<file path="src/rtl/memory_arbiter_pkg.sv">
// Shared types and request-word field positions for the two-cache memory arbiter.
package memory_arbiter_pkg;

  typedef enum logic [1:0] {
    IDLE  = 2'd0,
    ISSUE = 2'd1,
    WAIT  = 2'd2
  } state_t;

  localparam int WRITE_BIT = 24;
  localparam int ADDR_HI   = 23;
  localparam int ADDR_LO   = 8;
  localparam int DATA_HI   = 7;
  localparam int DATA_LO   = 0;

  typedef logic channel_t;

endpackage

</file>
<file path="src/rtl/memory_arbiter_request_buffer.sv">
// Single-entry holding register for one cache's memory requests.
// A strobe that arrives while an entry is already held is dropped and reported.
module memory_arbiter_request_buffer
  import memory_arbiter_pkg::*;
#(
  parameter int WIDTH = 25
) (
  input  logic             clock,
  input  logic             reset,
  input  logic             load,
  input  logic             take,
  input  logic [WIDTH-1:0] data_in,
  output logic [WIDTH-1:0] data,
  output logic             pending,
  output logic             overflow
);

  assign overflow = load && pending;

  // take only happens while pending is set, so it never collides with a load
  always_ff @(posedge clock) begin
    if (reset) begin
      pending <= 1'b0;
      data    <= '0;
    end else begin
      if (take) begin
        pending <= 1'b0;
      end
      if (load && !pending) begin
        pending <= 1'b1;
        data    <= data_in;
      end
    end
  end

endmodule

</file>
<file path="src/rtl/memory_arbiter.sv">
// Round-robin arbiter sharing one memory port between two caches.
// Requests are buffered per cache, issued one at a time, and read data returns to the owner.
module memory_arbiter
  import memory_arbiter_pkg::*;
#(
  parameter int REQ_WIDTH      = 25,
  parameter int RESP_WIDTH     = 16,
  parameter int TIMEOUT_CYCLES = 64
) (
  input  logic                  clock,
  input  logic                  reset,
  input  logic [REQ_WIDTH-1:0]  memory_request_0,
  input  logic                  memory_request_ready_0,
  input  logic [REQ_WIDTH-1:0]  memory_request_1,
  input  logic                  memory_request_ready_1,
  output logic [REQ_WIDTH-1:0]  mem_request,
  output logic                  mem_request_valid,
  input  logic [RESP_WIDTH-1:0] mem_response,
  input  logic                  mem_response_valid,
  output logic [RESP_WIDTH-1:0] memory_response_0,
  output logic                  memory_response_ready_0,
  output logic [RESP_WIDTH-1:0] memory_response_1,
  output logic                  memory_response_ready_1,
  output logic                  timeout_error,
  output logic                  overflow_error
);

  localparam int CNT_W = $clog2(TIMEOUT_CYCLES);

  state_t               state, next_state;
  channel_t             last_grant, owner, grant_ch;
  logic                 grant_valid, resp_hit, timed_out;
  logic                 take_0, take_1;
  logic                 pending_0, pending_1;
  logic                 overflow_0, overflow_1;
  logic [REQ_WIDTH-1:0] buffer_0, buffer_1, issue_req;
  logic [CNT_W-1:0]     wait_count;

  memory_arbiter_request_buffer #(.WIDTH(REQ_WIDTH)) u_buffer_0 (
    .clock    (clock),
    .reset    (reset),
    .load     (memory_request_ready_0),
    .take     (take_0),
    .data_in  (memory_request_0),
    .data     (buffer_0),
    .pending  (pending_0),
    .overflow (overflow_0)
  );

  memory_arbiter_request_buffer #(.WIDTH(REQ_WIDTH)) u_buffer_1 (
    .clock    (clock),
    .reset    (reset),
    .load     (memory_request_ready_1),
    .take     (take_1),
    .data_in  (memory_request_1),
    .data     (buffer_1),
    .pending  (pending_1),
    .overflow (overflow_1)
  );

  always_comb begin
    next_state  = state;
    grant_valid = 1'b0;
    grant_ch    = last_grant;
    resp_hit    = 1'b0;
    timed_out   = 1'b0;
    case (state)
      IDLE: begin
        if (pending_0 && pending_1) begin
          grant_valid = 1'b1;
          grant_ch    = ~last_grant;
        end else if (pending_0 || pending_1) begin
          grant_valid = 1'b1;
          grant_ch    = pending_1;
        end
        if (grant_valid) begin
          next_state = ISSUE;
        end
      end
      ISSUE: begin
        next_state = issue_req[WRITE_BIT] ? IDLE : WAIT;
      end
      WAIT: begin
        if (mem_response_valid) begin
          resp_hit   = 1'b1;
          next_state = IDLE;
        end else if (wait_count == CNT_W'(TIMEOUT_CYCLES - 1)) begin
          timed_out  = 1'b1;
          next_state = IDLE;
        end
      end
      default: next_state = IDLE;
    endcase
  end

  assign take_0            = grant_valid && (grant_ch == 1'b0);
  assign take_1            = grant_valid && (grant_ch == 1'b1);
  assign mem_request_valid = (state == ISSUE);
  assign mem_request       = mem_request_valid ? issue_req : '0;

  // Response ports and timeout are one-cycle pulses, so they default back to 0 every edge
  always_ff @(posedge clock) begin
    if (reset) begin
      state                   <= IDLE;
      last_grant              <= 1'b1;
      owner                   <= 1'b0;
      issue_req               <= '0;
      wait_count              <= '0;
      memory_response_0       <= '0;
      memory_response_ready_0 <= 1'b0;
      memory_response_1       <= '0;
      memory_response_ready_1 <= 1'b0;
      timeout_error           <= 1'b0;
      overflow_error          <= 1'b0;
    end else begin
      state                   <= next_state;
      memory_response_0       <= '0;
      memory_response_ready_0 <= 1'b0;
      memory_response_1       <= '0;
      memory_response_ready_1 <= 1'b0;
      timeout_error           <= timed_out;
      if (grant_valid) begin
        issue_req  <= grant_ch ? buffer_1 : buffer_0;
        last_grant <= grant_ch;
        owner      <= grant_ch;
      end
      if (state == ISSUE) begin
        wait_count <= '0;
      end else if (state == WAIT && !resp_hit && !timed_out) begin
        wait_count <= wait_count + CNT_W'(1);
      end
      if (resp_hit) begin
        if (owner == 1'b0) begin
          memory_response_0       <= mem_response;
          memory_response_ready_0 <= 1'b1;
        end else begin
          memory_response_1       <= mem_response;
          memory_response_ready_1 <= 1'b1;
        end
      end
      if (overflow_0 || overflow_1) begin
        overflow_error <= 1'b1;
      end
    end
  end

endmodule

</file>
<file path="config.mk">
export PLATFORM = ihp-sg13g2
export DESIGN_NAME = memory_arbiter
export DESIGN_NICKNAME = d
export VERILOG_FILES = /design/src/rtl/memory_arbiter_pkg.sv /design/src/rtl/memory_arbiter_request_buffer.sv /design/src/rtl/memory_arbiter.sv
export SDC_FILE = /design/constraint.sdc
export NUM_CORES = 1
export LEC_CHECK = 0
export BUFFER_PORTS_ARGS = -buffer_cell sg13g2_buf_2
export CORE_MARGIN = 20
export CORE_UTILIZATION = 55
export CTS_BUF_LIST = sg13g2_buf_4
export DETAILED_ROUTE_END_ITERATION = 8
export PLACE_DENSITY = 0.91
export RECOVER_POWER = 25
export SETUP_SLACK_MARGIN = 0.5
export SLEW_MARGIN = 15
export SYNTH_ARGS = -nofsm -noshare
export SYNTH_HDL_FRONTEND = slang
export SYNTH_SLANG_ARGS = --single-unit
export TNS_END_PERCENT = 10
</file>
<file path="constraint.sdc">
create_clock -name clock -period 1.45 [get_ports clock]
set_clock_uncertainty 0.05 [all_clocks]
set_input_delay 0.145 -clock clock [delete_from_list [all_inputs] [get_ports clock]]
set_output_delay 0.145 -clock clock [all_outputs]
set_load 0.05 [all_outputs]
</file>
* After elaboration in Yosys (flattened, before gate mapping) *
Cells that the tools add are included.

storage, ports and cells
  output and inout port bits = 62
  bits of input ports = 71
  bits in latches = 0
  memories kept = 0
  flip-flop bits (word level) = 123
  bits in writable memories = 0
  bits in read-only memories = 0

cells by class
  $mul = 0
  shift-type cells = 0
  mux-type cells = 25
  bitwise logic cells = 4
  div/mod/pow operators = 0
  reductions and logical operators = 23
  magnitude comparators = 0
  $add $sub $neg = 1
  equal/unequal tests = 5

operators by type and width
  cell                                                                   number
  25-bit 2-to-1 mux                                                      2
  1-bit 2-to-1 mux                                                       18
  1-bit logical AND                                                      9
  2-bit 2-to-1 mux                                                       4
  6-bit by 1-bit adder with 6-bit output, second input constant          1
  6-bit equality test, second input constant                             1
  2-bit case mux with 3 select lines                                     1
  3-bit OR reduction                                                     2
  1-bit zero test                                                        4
  1-bit NOT                                                              4
  2-bit nonzero test                                                     2
  2-bit OR reduction                                                     2
  3-bit != test, second input constant                                   1
  2-bit by 1-bit equality test with 1-bit output, second input constant  1
  2-bit equality test, second input constant                             1
  2-bit zero test                                                        1
  1-bit logical OR                                                       2
  2-bit != test, second input constant                                   1
  2-bit AND reduction                                                    1

* Longest topological paths before layout *
Gate-level depths: netlist (run 1).

  depth in word-level cells = 8
  mapped depth = 7
  gate-level depth less buffers = 4

* Cells and area by module *
A second synthesis (run 1) with hierarchy kept.

unflattened totals
  cell total of the unflattened synthesis = 567
  area, all modules = 10,779.3 um^2

modules (own cells, without submodules)
  module                         times used  cells each  area each (um^2)  sequential area each (um^2)
  memory_arbiter                 1           335         5,953.0           3,478.2
  memory_arbiter_request_buffer  2           116         2,413.2           1,273.7

* Worst setup path before layout (run 1) *
No wires, ideal clock.

  path kind = reg2out
  from = register state[0]
  to = output mem_request[15]
  stages on the path, launching flop included = 5
  arrival time = 906 ps
  path buffers = 2
  slack = 349 ps
  data required time = 1,255 ps
  cell sequence = dfrbpq_1 > nor2b_1 > buf_2 > buf_2 > and2_1

between the ends
  cells in the longest elaborated chain, start to end = 2

ends and longest elaborated chain
  element                                         RTL line               RTL
  start, declared                                 memory_arbiter.sv:30   state_t state, next_state;
  start signal, assigned                          memory_arbiter.sv:116  state <= next_state;
  2-bit by 1-bit equality test with 1-bit output  memory_arbiter.sv:98   assign mem_request_valid = (state == ISSUE);
  via mem_request_valid                           memory_arbiter.sv:17   output logic mem_request_valid,
  25-bit 2-to-1 mux                               memory_arbiter.sv:99   assign mem_request = mem_request_valid ? issue_req : '0;
  end, declared                                   memory_arbiter.sv:16   output logic [REQ_WIDTH-1:0] mem_request,

The timed path passes the listed nets, and every way through them passes these cells.

* Worst setup path after layout (run 1) *
  from = register u_buffer_1.pending
  to = register u_buffer_1.data[17]

between the ends
  cells in the longest elaborated chain, start to end = 2

ends and longest elaborated chain
  element                 RTL line                             RTL
  start, declared         memory_arbiter_request_buffer.sv:14  output logic pending,
  start signal, assigned  memory_arbiter_request_buffer.sv:23  pending <= 1'b0;
  start signal, assigned  memory_arbiter_request_buffer.sv:27  pending <= 1'b0;
  start signal, assigned  memory_arbiter_request_buffer.sv:30  pending <= 1'b1;
  1-bit zero test         memory_arbiter_request_buffer.sv:29  if (load && !pending) begin
  1-bit logical AND       memory_arbiter_request_buffer.sv:29
  end signal, assigned    memory_arbiter_request_buffer.sv:31  data <= data_in;
  end, declared           memory_arbiter_request_buffer.sv:13  output logic [WIDTH-1:0] data,

Every way passes these cells.
A chain may end at the register's enable or synchronous reset.

==> impl_metrics.yaml, run 1 <==
outcome:
  outcome: "complete, but fails checks"
  violations: "fanout limit"
global_route:
  grt_max_degree: 17
  grt_pass1_wl_microns: 42900
  grt_pass1_vias: 5693
  antenna_found_initial: 0
  grtUsageTotal_pct: 12.32
  overflow: 0
pwr:
  switching_share_pct: 20.08
  total_power_mw: 8.084
  p_clk_share_pct: 28.2
  leakage_nw: 334.1
  p_comb_share_pct: 12.1
  seq_power_share_pct: 59.7
  power.switching_mw: 1.624
  vdd_drop_max_uv: 7234
  power-per-cell-area_mw_per_mm2: 538.6
  internal_power_mw: 6.460
sta:
  grt_setup_unrepaired: "yes"
  fin_setup_tns_ns: 0
  slew-limit-headroom_pct: 85.41
  setup_slack_ns: 0.1213
  worst_pin_slew_ns: 0.3657
  max_freq_mhz: 752.6
  finalSetupViolCount: 0
  final-hold-violation-count: 0
  timing.final.max_slew_violations: 0
  drv_fanout: 1
  finalCritPeriodShare_pct: 91.63
  period_minus_slack_ns: 1.329
setup_path:
  crit_arrival_ns: 1.52
  crit_path_start: "u_buffer_1.pending"
  reg2reg_from: "u_buffer_1.pending"
  cpMostUsedCell: "nand2_1"
  path_delay_family: "buffers and inverters"
  worstPathRequired_ns: 1.64
  cp-start-kind: "flip-flop"
  reg2regPathDepth: 6
  slowest_delay_ns: 0.25
  cpMaxStageDelayCell: "dfrbpq_1"
  worst-path-buf-inv: 3
  reg2reg_to: "u_buffer_1.data[17]"
  ff2ff_setup_slack_ns: 0.12
  cp_max_fo: 8
  endpoint_kind: "flip-flop"
  path_cells: "inv_1 -> nand2_1 -> buf_2 -> buf_4 -> nand2_1 -> a21oi_1"
  path_class: "reg2reg"
floorplanning:
  ios: 133
  fp.dieW_microns: 176.2
  die_area_sq_mm: 0.03106
  core_sq_mm: 0.01797
  die_h_microns: 176.2
  start_util_pct: 56.80
  n_tap_cell: 0
  fp-row-count: 35
clock_network:
  cts_made_buffers: 49
  cts_sinks: 123
  cts_tree: "built"
  clock_path_buffers: 3
  hold_buffers: 68
  clk-insertion-delay-late_ns: 0.39
  htree_levels: 5
  path_clk_slew_ns: 0.04
  ctsRootBufferMaster: "buf_4"
drt:
  dr.pass1.iters: 5
  drt-initial-drc-count: 677
  ant_nets: 0
  drt-vias-per-instance: 6.282
  num_vias: 6188
  drt_wl_total_microns: 31960
  wl_per_cell_microns: 32.44
  drc: 0
final_layout:
  n_fill_cell: 559
  multi_input_area_sq_mm: 0.003632
  regArea_sq_mm: 0.006029
  antenna_cells: 0
  drive_gt1_share_pct: 22.54
  nets: 1051
  area_growth_pct: 47.05
  stdcell_area_sq_mm: 0.01501
  instances_no_fill: 985
hold_path:
  hold_depth: 3
  hp-class: "in2reg"
  min-delay-start: "reset"
  hold_path_end: "memory_response_0[6]"
logic_synthesis:
  synth_cell_types: 31
  ys_top_cells_by_count: "nand2_1 (125), dfrbpq_1 (123), and2_1 (61)"
  syn_area_sq_mm: 0.01021
  yosys_warnings: 1
  synth_area_per_cell_sq_um: 18.04
  ys_seq_area_share_pct: 59.03
  synthTopCellsByArea: "dfrbpq_1 (59%), nand2_1 (8.9%), and2_1 (5.4%)"
  syn_inst: 566
  synth_top_cell_area_share_pct: 59.03
  yosys.area.top_type: "dfrbpq_1"
  yosysMostFrequentCell: "nand2_1"
  ys.flop_type: "dfrbpq_1"
  synth_seq_cells: 123
placement:
  place_area_sq_mm: 0.01226
  portBuffers: 132
  post-place-cells: 840
  hpwl_microns: 17100
  gp_congestion: 0.5742
  pre_cts_ws_ns: 0.1661
job:
  cap_violations: 0
[cell usage in the layout, fill, tap and decap left out, drive strengths merged]
cell         count
a21o            27
a21oi           61
a221oi           1
a22oi            5
and2            61
and3             3
and4             2
buf            270
dfrbpq         123
dlygate4sd3     68
inv             12
mux2             2
nand2          125
nand2b           2
nand3           28
nand3b           2
nand4           43
nor2            11
nor2b            4
nor3             1
nor4             2
o21ai            4
or2              4
or3              1
tiehi          123
[power groups by stage]
stage	sequential [mW]	clock (mW)	combinational, mW
after floorplan	4.86	0	0.398
after global placement	4.86	0	0.522
after detailed placement	4.87	0	0.546
after CTS	4.82	2.18	0.726
after global routing	4.83	2.43	1.03
final	4.83	2.28	0.975
[worst register-to-register path: cells and delay by family (launching register included)]
family	cells	stage delay [ns]
buffers and inverters	3	0.45
AND/OR/NAND/NOR	2	0.30
flip-flops	1	0.25
AO/OA/AOI/OAI	1	0.14
[worst max path at each step]
stage	endpoint	slack [ns]	cells after the start
detailed placement	issue_req[9]	0.17	6
floorplan	issue_req[16]	0.49	7
global placement	issue_req[7]	0.25	6
finish	u_buffer_1.data[17]	0.12	6
CTS	mem_request[21]	0.16	5
global route	u_buffer_1.data[17]	0.05	6
[area by class of cell]
type                            count  share of cell area, %
Tie cell                          123                  5.947
Clock inverter                      7                 0.2538
Multi-Input combinational cell    389                  24.20
Clock buffer                       49                  4.738
Timing Repair Buffer              289                  24.51
Sequential cell                   123                  40.17
Inverter                            5                 0.1813
[per-layer routing]
layer   routed length [microns]  vias to the layer above  part of all wire (%)  global-route usage [%]
Metal1                        -                     2740                     -                       -
Metal2                    15650                     2939                    49                   34.09
Metal5                        0                        -                     0                       0
Metal3                    12200                      509                    38                   16.22
Metal4                     4098                        0                    13                   1.335
[registers in the layout, summed over array words and instances (netlist names)]
signal and cells:
issue_req 25, u_buffer_0.data 25, u_buffer_1.data 25, memory_response_0 16
memory_response_1 16, wait_count 6, state 2, last_grant 1
memory_response_ready_0 1, memory_response_ready_1 1, overflow_error 1, owner 1
timeout_error 1, u_buffer_0.pending 1, u_buffer_1.pending 1
[per-stage QoR]
stage / util, % / hold slack (ns)
after global placement: 68.22 / 0.2388
final: 83.52 / 0.01088
after global routing: 83.52 / -0.01533
after floorplan: - / 0.1815
after CTS: 81.36 / -0.004206
after detailed placement: 68.22 / 0.2410
[cells by family after synthesis]
logic type             synth area share, %
other                              0.07110
flip-flops                           59.03
buffers and inverters                5.955
multiplexers                        0.3555
AO/OA/AOI/OAI                        9.863
AND/OR/NAND/NOR                      24.72
[repair_timing]
action,4_1_cts,5_1_grt
hold endpoints to repair,86,4
gates resized for setup,65,65
pin swaps,3,20
setup endpoints to repair,121,168
setup buffers,4,17
(Power assumes the default switching activity.)
==> inputs of run 2 (changes only) <==
Settings changed: SYNTH_HIERARCHICAL set to 1.
==> run 2 against run 1 <==
Against the previous run: the run still ends with fanout limit unresolved; wire length fell by 14%; utilization fell by 4.2 points; register-to-register slack improved by 0.02 ns; synthesized area rose by 5.6%; flip-flop and latch count did not move; global-route usage fell by 2.0 points; via count fell by 10%; synthesized cell count rose by 0.18%; first-iteration DRC count fell by 32%; clock power fell by 2%; die area rose by 4.3%; critical endpoint is now issue_req[19].
==> impl_metrics.yaml, run 2 <==
global_route:
  overflow: 0
  grt_pass1_wl_microns: 37250
  antenna_found_initial: 0
  grt_max_degree: 17
  grtUsageTotal_pct: 10.35
  grt_pass1_vias: 5325
placement:
  place_area_sq_mm: 0.01275
  portBuffers: 132
  gp_congestion: 0.5253
  hpwl_microns: 16860
final_layout:
  regArea_sq_mm: 0.006029
  multi_input_area_sq_mm: 0.004153
  top_regs: "issue_req: 25 flops, u_buffer_0/data: 25 flops, u_buffer_1/data: 25 flops"
  drive_gt1_share_pct: 21.73
  n_fill_cell: 646
  antenna_cells: 0
  final_common_cell: "tiehi"
  stdcell_area_sq_mm: 0.01508
  layout_common_cells: "tiehi (123), dfrbpq_1 (121), nor2b_1 (102)"
  utilization_pct: 79.36
  area_growth_pct: 39.94
  nets: 1046
sta:
  worst_pin_slew_ns: 0.2727
  period_minus_slack_ns: 1.313
  finalCritPeriodShare_pct: 90.56
  fin_setup_tns_ns: 0
  final-hold-violation-count: 0
  grt_setup_unrepaired: "yes"
  timing.final.max_slew_violations: 0
  slew-limit-headroom_pct: 89.13
  max_freq_mhz: 761.6
  finalSetupViolCount: 0
  drv_fanout: 1
setup_path:
  cp_max_fo: 8
  path_class: "reg2reg"
  reg2reg_from: "state[0]"
  endpoint_kind: "flip-flop"
  cp-start-kind: "flip-flop"
  worstPathRequired_ns: 1.63
  crit_arrival_ns: 1.50
  ff2ff_setup_slack_ns: 0.14
  reg2reg_to: "issue_req[19]"
  reg2regPathDepth: 7
pwr:
  p_clk_share_pct: 27.3
  internal_power_mw: 6.591
  p_comb_share_pct: 12.3
  power-per-cell-area_mw_per_mm2: 540.5
  seq_power_share_pct: 60.3
  leakage_nw: 391.5
  power.switching_mw: 1.562
  switching_share_pct: 19.16
  vdd_drop_max_uv: 9223
clock_network:
  clk-insertion-delay-late_ns: 0.39
  cts_made_buffers: 49
  ctsRootBufferMaster: "buf_4"
  cts_sinks: 123
  path_clk_slew_ns: 0.05
  cts_tree: "built"
  htree_levels: 5
  clock_path_buffers: 3
logic_synthesis:
  synth_area_per_cell_sq_um: 19.01
  yosys_warnings: 5
  syn_area_sq_mm: 0.01078
  syn_inst: 567
  synth_cell_types: 33
  yosys.area.top_type: "dfrbpq_1"
  ys_top_cells_by_count: "dfrbpq_1 (123), nor2b_1 (104), and2_1 (91)"
  ys_seq_area_share_pct: 55.90
  ys.flop_type: "dfrbpq_1"
  yosysMostFrequentCell: "dfrbpq_1"
  synthTopCellsByArea: "dfrbpq_1 (56%), nor2b_1 (8.8%), and2_1 (7.7%)"
  synth_top_cell_area_share_pct: 55.90
  synth_seq_cells: 123
hold_path:
  min-delay-start: "memory_request_ready_1"
  hp-class: "in2reg"
  hold_depth: 3
  hold_path_end: "u_buffer_1/data[3]"
drt:
  wl_per_cell_microns: 28.11
  num_vias: 5558
  dr_wl_metal4_microns: 2247
  drt_wl_total_microns: 27550
  ant_nets: 0
  metal2_length_microns: 14670
  wl_metal3_microns: 10590
  drc: 0
  dr.pass1.iters: 4
  drt-initial-drc-count: 463
  drt-vias-per-instance: 5.671
floorplanning:
  die_area_sq_mm: 0.03240
  start_util_pct: 56.71
  fp.dieW_microns: 180.0
  ios: 133
  n_tap_cell: 0
  die_h_microns: 180.0
  core_sq_mm: 0.01901
  fp-row-count: 36
outcome:
  violations: "fanout limit"
  outcome: "complete, but fails checks"
job:
  cap_violations: 0
run 2: cell types whose count changed after synthesis, sizes merged, moves of 8 or more:
cell,before,now
o21ai,4,54
nand4,43,1
a21oi,61,27
nand3,28,1
buf,48,40
nand2,125,30
mux2,2,51
nor2b,4,106
and2,61,91
a21o,27,2
run 2: routing by layer:
metal	part of all wire (%)	track usage (%)	vias up
Metal1	-	-	2666
Metal2	53	28.65	2562
Metal3	38	14.02	322
Metal4	8.2	0.4662	8
Metal5	0.13	0	-
run 2: power groups by stage:
stage | registers [mW] | logic [mW] | clock network [mW]
2_1_floorplan | 4.95 | 0.574 | 0
3_3_place_gp | 4.95 | 0.696 | 0
3_5_place_dp | 4.96 | 0.729 | 0
4_1_cts | 4.91 | 0.899 | 2.17
5_1_grt | 4.93 | 1.06 | 2.42
6_report | 4.92 | 1.01 | 2.23
run 2: worst max-delay path, stage by stage (launching register included):
cell and delay [ns]:
dfrbpq_2 0.18, buf_1 0.07, buf_2 0.11, nor3_2 0.08, buf_1 0.19, buf_1 0.22
o21ai_1 0.14, o21ai_1 0.12
run 2: final cells by class:
cell class | instances | share of cell area [%]
clock buffers | 49 | 4.715
clock inverters | 7 | 0.2526
inverters | 6 | 0.2165
multi-input cells | 395 | 27.53
flip-flops and latches | 123 | 39.97
tie cells | 123 | 5.918
repair buffers | 277 | 21.40
run 2: worst max path at each step:
stage,from,endpoint,slack (ns),cells past startpoint
3_3_place_gp,u_buffer_1/pending,issue_req[14],0.32,5
3_5_place_dp,u_buffer_1/pending,issue_req[10],0.24,6
2_1_floorplan,state[0],memory_response_0[0],0.48,4
6_report,state[0],issue_req[19],0.14,7
4_1_cts,state[0],mem_request[0],0.17,5
5_1_grt,state[0],mem_request[9],0.08,4
run 2: cell families (layout without fill, tap and decap cells):
group                  after synthesis  after routing  share of synthesized area [%]
muxes                               51             51                          8.753
AOI/OAI and AO/OA                   86             86                          7.439
and+or+nand+nor                    258            258                          21.83
DFF                                123            123                          55.90
other                                3            123                         0.2020
buffers and inverters               46            339                          5.874
run 2: per-stage QoR:
step                      worst slack, ns  std cells  hold WS (ns)  total power [mW]
after floorplan                    0.4750        687        0.1815             5.521
after CTS                          0.1690        963      -0.01652             7.981
after detailed placement           0.2396        837        0.2279             5.693
after global placement             0.3179        837        0.2207             5.650
after global routing              0.07963        980       0.06659             8.406
final                              0.1369        980       0.09158             8.153
run 2: repair_timing:
item,CTS,global route
resized for setup,45,21
endpoints found under the setup margin,130,163
pin swaps,0,4
endpoints found under the hold margin,83,6
setup buffers,6,10
hold buffers,64,7
==> inputs of run 3 (changes only) <==
Settings changed: GPL_TIMING_DRIVEN set to 0.
==> run 3 against run 2 <==
Against the previous run: the run ends with fanout limit, setup timing unresolved; wire length grew 14%; cell area grew 6.3%; flip-flop and latch count is the same; die area is the same; setup slack lost 0.15 ns; critical path depth is the same; non-clock buffer count grew 22; clock power is essentially flat; combinational power grew 18%; register-to-register slack lost 0.12 ns; critical endpoint is now mem_request[22]; largest cell class unchanged; largest power group unchanged.
==> impl_metrics.yaml, run 3 (synthesized netlist as in run 2, its figures left out) <==
setup_path:
  cp_max_fo: 8
  ff2ff_setup_slack_ns: 0.02
  reg2reg_from: "state[1]"
  worstPathRequired_ns: 1.25
  reg2regPathDepth: 8
  reg2reg_to: "issue_req[11]"
  endpoint_kind: "primary output"
  path_class: "reg2out"
  crit_arrival_ns: 1.26
  cp-start-kind: "flip-flop"
floorplanning:
  start_util_pct: 56.71
  fp-row-count: 36
  core_sq_mm: 0.01901
  die_area_sq_mm: 0.03240
  ios: 133
  n_tap_cell: 0
  fp.dieW_microns: 180.0
  die_h_microns: 180.0
pwr:
  vdd_drop_max_uv: 8909
  leakage_nw: 371.0
  power-per-cell-area_mw_per_mm2: 522.5
global_route:
  grt-busiest-layer: "Metal2"
  grt_pass1_vias: 5373
  overflow: 0
  grtUsageTotal_pct: 10.81
  grt_pass1_wl_microns: 38910
  grtUsagemetal4_pct: 0.2402
  antenna_found_initial: 0
  grt_use_metal3_pct: 14.23
  use_metal2_pct: 30.71
  grt_max_degree: 17
drt:
  drc: 0
  drt-initial-drc-count: 578
  num_vias: 5969
  ant_nets: 0
  drt-vias-per-instance: 5.969
  dr.pass1.iters: 4
  drt_wl_total_microns: 31460
  wl_per_cell_microns: 31.46
outcome:
  violations: "fanout limit, setup timing"
  outcome: "complete, but fails checks"
final_layout:
  final_common_cell: "tiehi"
  instances_no_fill: 1000
  nets: 1068
  regArea_sq_mm: 0.006033
  area_growth_pct: 48.71
  top_regs: "issue_req: 25 flops, u_buffer_0/data: 25 flops, u_buffer_1/data: 25 flops"
  stdcell_area_sq_mm: 0.01603
  multi_input_area_sq_mm: 0.004157
  layout_common_cells: "tiehi (123), dfrbpq_1 (119), buf_2 (111)"
  antenna_cells: 0
  drive_gt1_share_pct: 28.10
  n_fill_cell: 539
clock_network:
  clock_path_buffers: 3
  htree_levels: 5
  cts_tree: "built"
  cts_made_buffers: 49
  ctsRootBufferMaster: "buf_4"
  cts_sinks: 123
  clk-insertion-delay-late_ns: 0.38
  path_clk_slew_ns: 0.04
job:
  cap_violations: 0
sta:
  slew-limit-headroom_pct: 89.89
  worst_pin_slew_ns: 0.2535
  grt_setup_unrepaired: "yes"
  timing.final.max_slew_violations: 0
  setup_slack_ns: -0.008469
  period_minus_slack_ns: 1.458
  drv_fanout: 1
  final-hold-violation-count: 0
  fin_setup_tns_ns: -0.008469
  finalCritPeriodShare_pct: 100.6
  finalSetupViolCount: 1
  max_freq_mhz: 685.7
placement:
  hpwl_microns: 17600
  gp_congestion: 0.5271
  portBuffers: 132
  post-place-cells: 851
  place_area_sq_mm: 0.01314
hold_path:
  hold_path_end: "memory_response_ready_1"
  hold_depth: 3
  hp-class: "in2reg"
  min-delay-start: "reset"
[run 3: cell type report]
cell class	instances	share of cell area (%)
clock buffers	49	4.437
repair buffers	259	22.22
plain buffers	40	3.837
flip-flops and latches	123	37.63
tie cells	123	5.569
inverters	6	0.2037
multi-input cells	395	25.93
clock inverters	5	0.1698
[run 3: critical path: stages, from the launching register on]
cell	delay [ns]
dfrbpq_2	0.19
nor2b_2	0.15
buf_8	0.11
buf_16	0.08
buf_16	0.07
buf_16	0.06
and2_2	0.12
buf_8	0.10
[run 3: worst max path at each step]
stage / depth (start not counted) / startpoint / slack, ns / endpoint
after floorplan: 4 / state[0] / 0.48 / memory_response_0[0]
after detailed placement: 8 / u_buffer_1/pending / 0.02 / issue_req[10]
final: 7 / state[0] / -0.008 / mem_request[22]
after CTS: 7 / state[0] / 0.08 / mem_request[5]
after global routing: 7 / state[0] / -0.05 / mem_request[22]
after global placement: 5 / reset / 0.34 / memory_response_0[0]
[run 3: through the flow]
stage	setup WS [ns]	hold slack [ns]	power (mW)	util, %
floorplan	0.4750	0.1815	5.521	-
global placement	0.3369	0.2238	5.707	67.93
detailed placement	0.01534	0.2276	5.774	69.15
CTS	0.07507	0.0003778	8.094	81.25
global route	-0.04906	-0.01111	8.597	84.34
finish	-0.008469	0.02148	8.376	84.34
[run 3: metal layers]
metal / vias up / routed length [microns]
Metal5: - / 49
Metal4: 4 / 3158
Metal3: 404 / 11390
Metal2: 2857 / 16860
Metal1: 2704 / -
[run 3: where the power goes]
part | switching, mW | total (mW) | internal (mW)
logic | 0.557 | 1.19 | 0.637
registers | 0.0920 | 4.93 | 4.84
clock network | 1.01 | 2.25 | 1.24
[run 3: repair_timing]
action / 4_1_cts / 5_1_grt
resized for setup: 48 / 108
pin swaps: 2 / 15
endpoints found under the hold margin: 86 / 5
setup buffers: 8 / 14
hold buffers: 67 / 5
endpoints found under the setup margin: 127 / 152
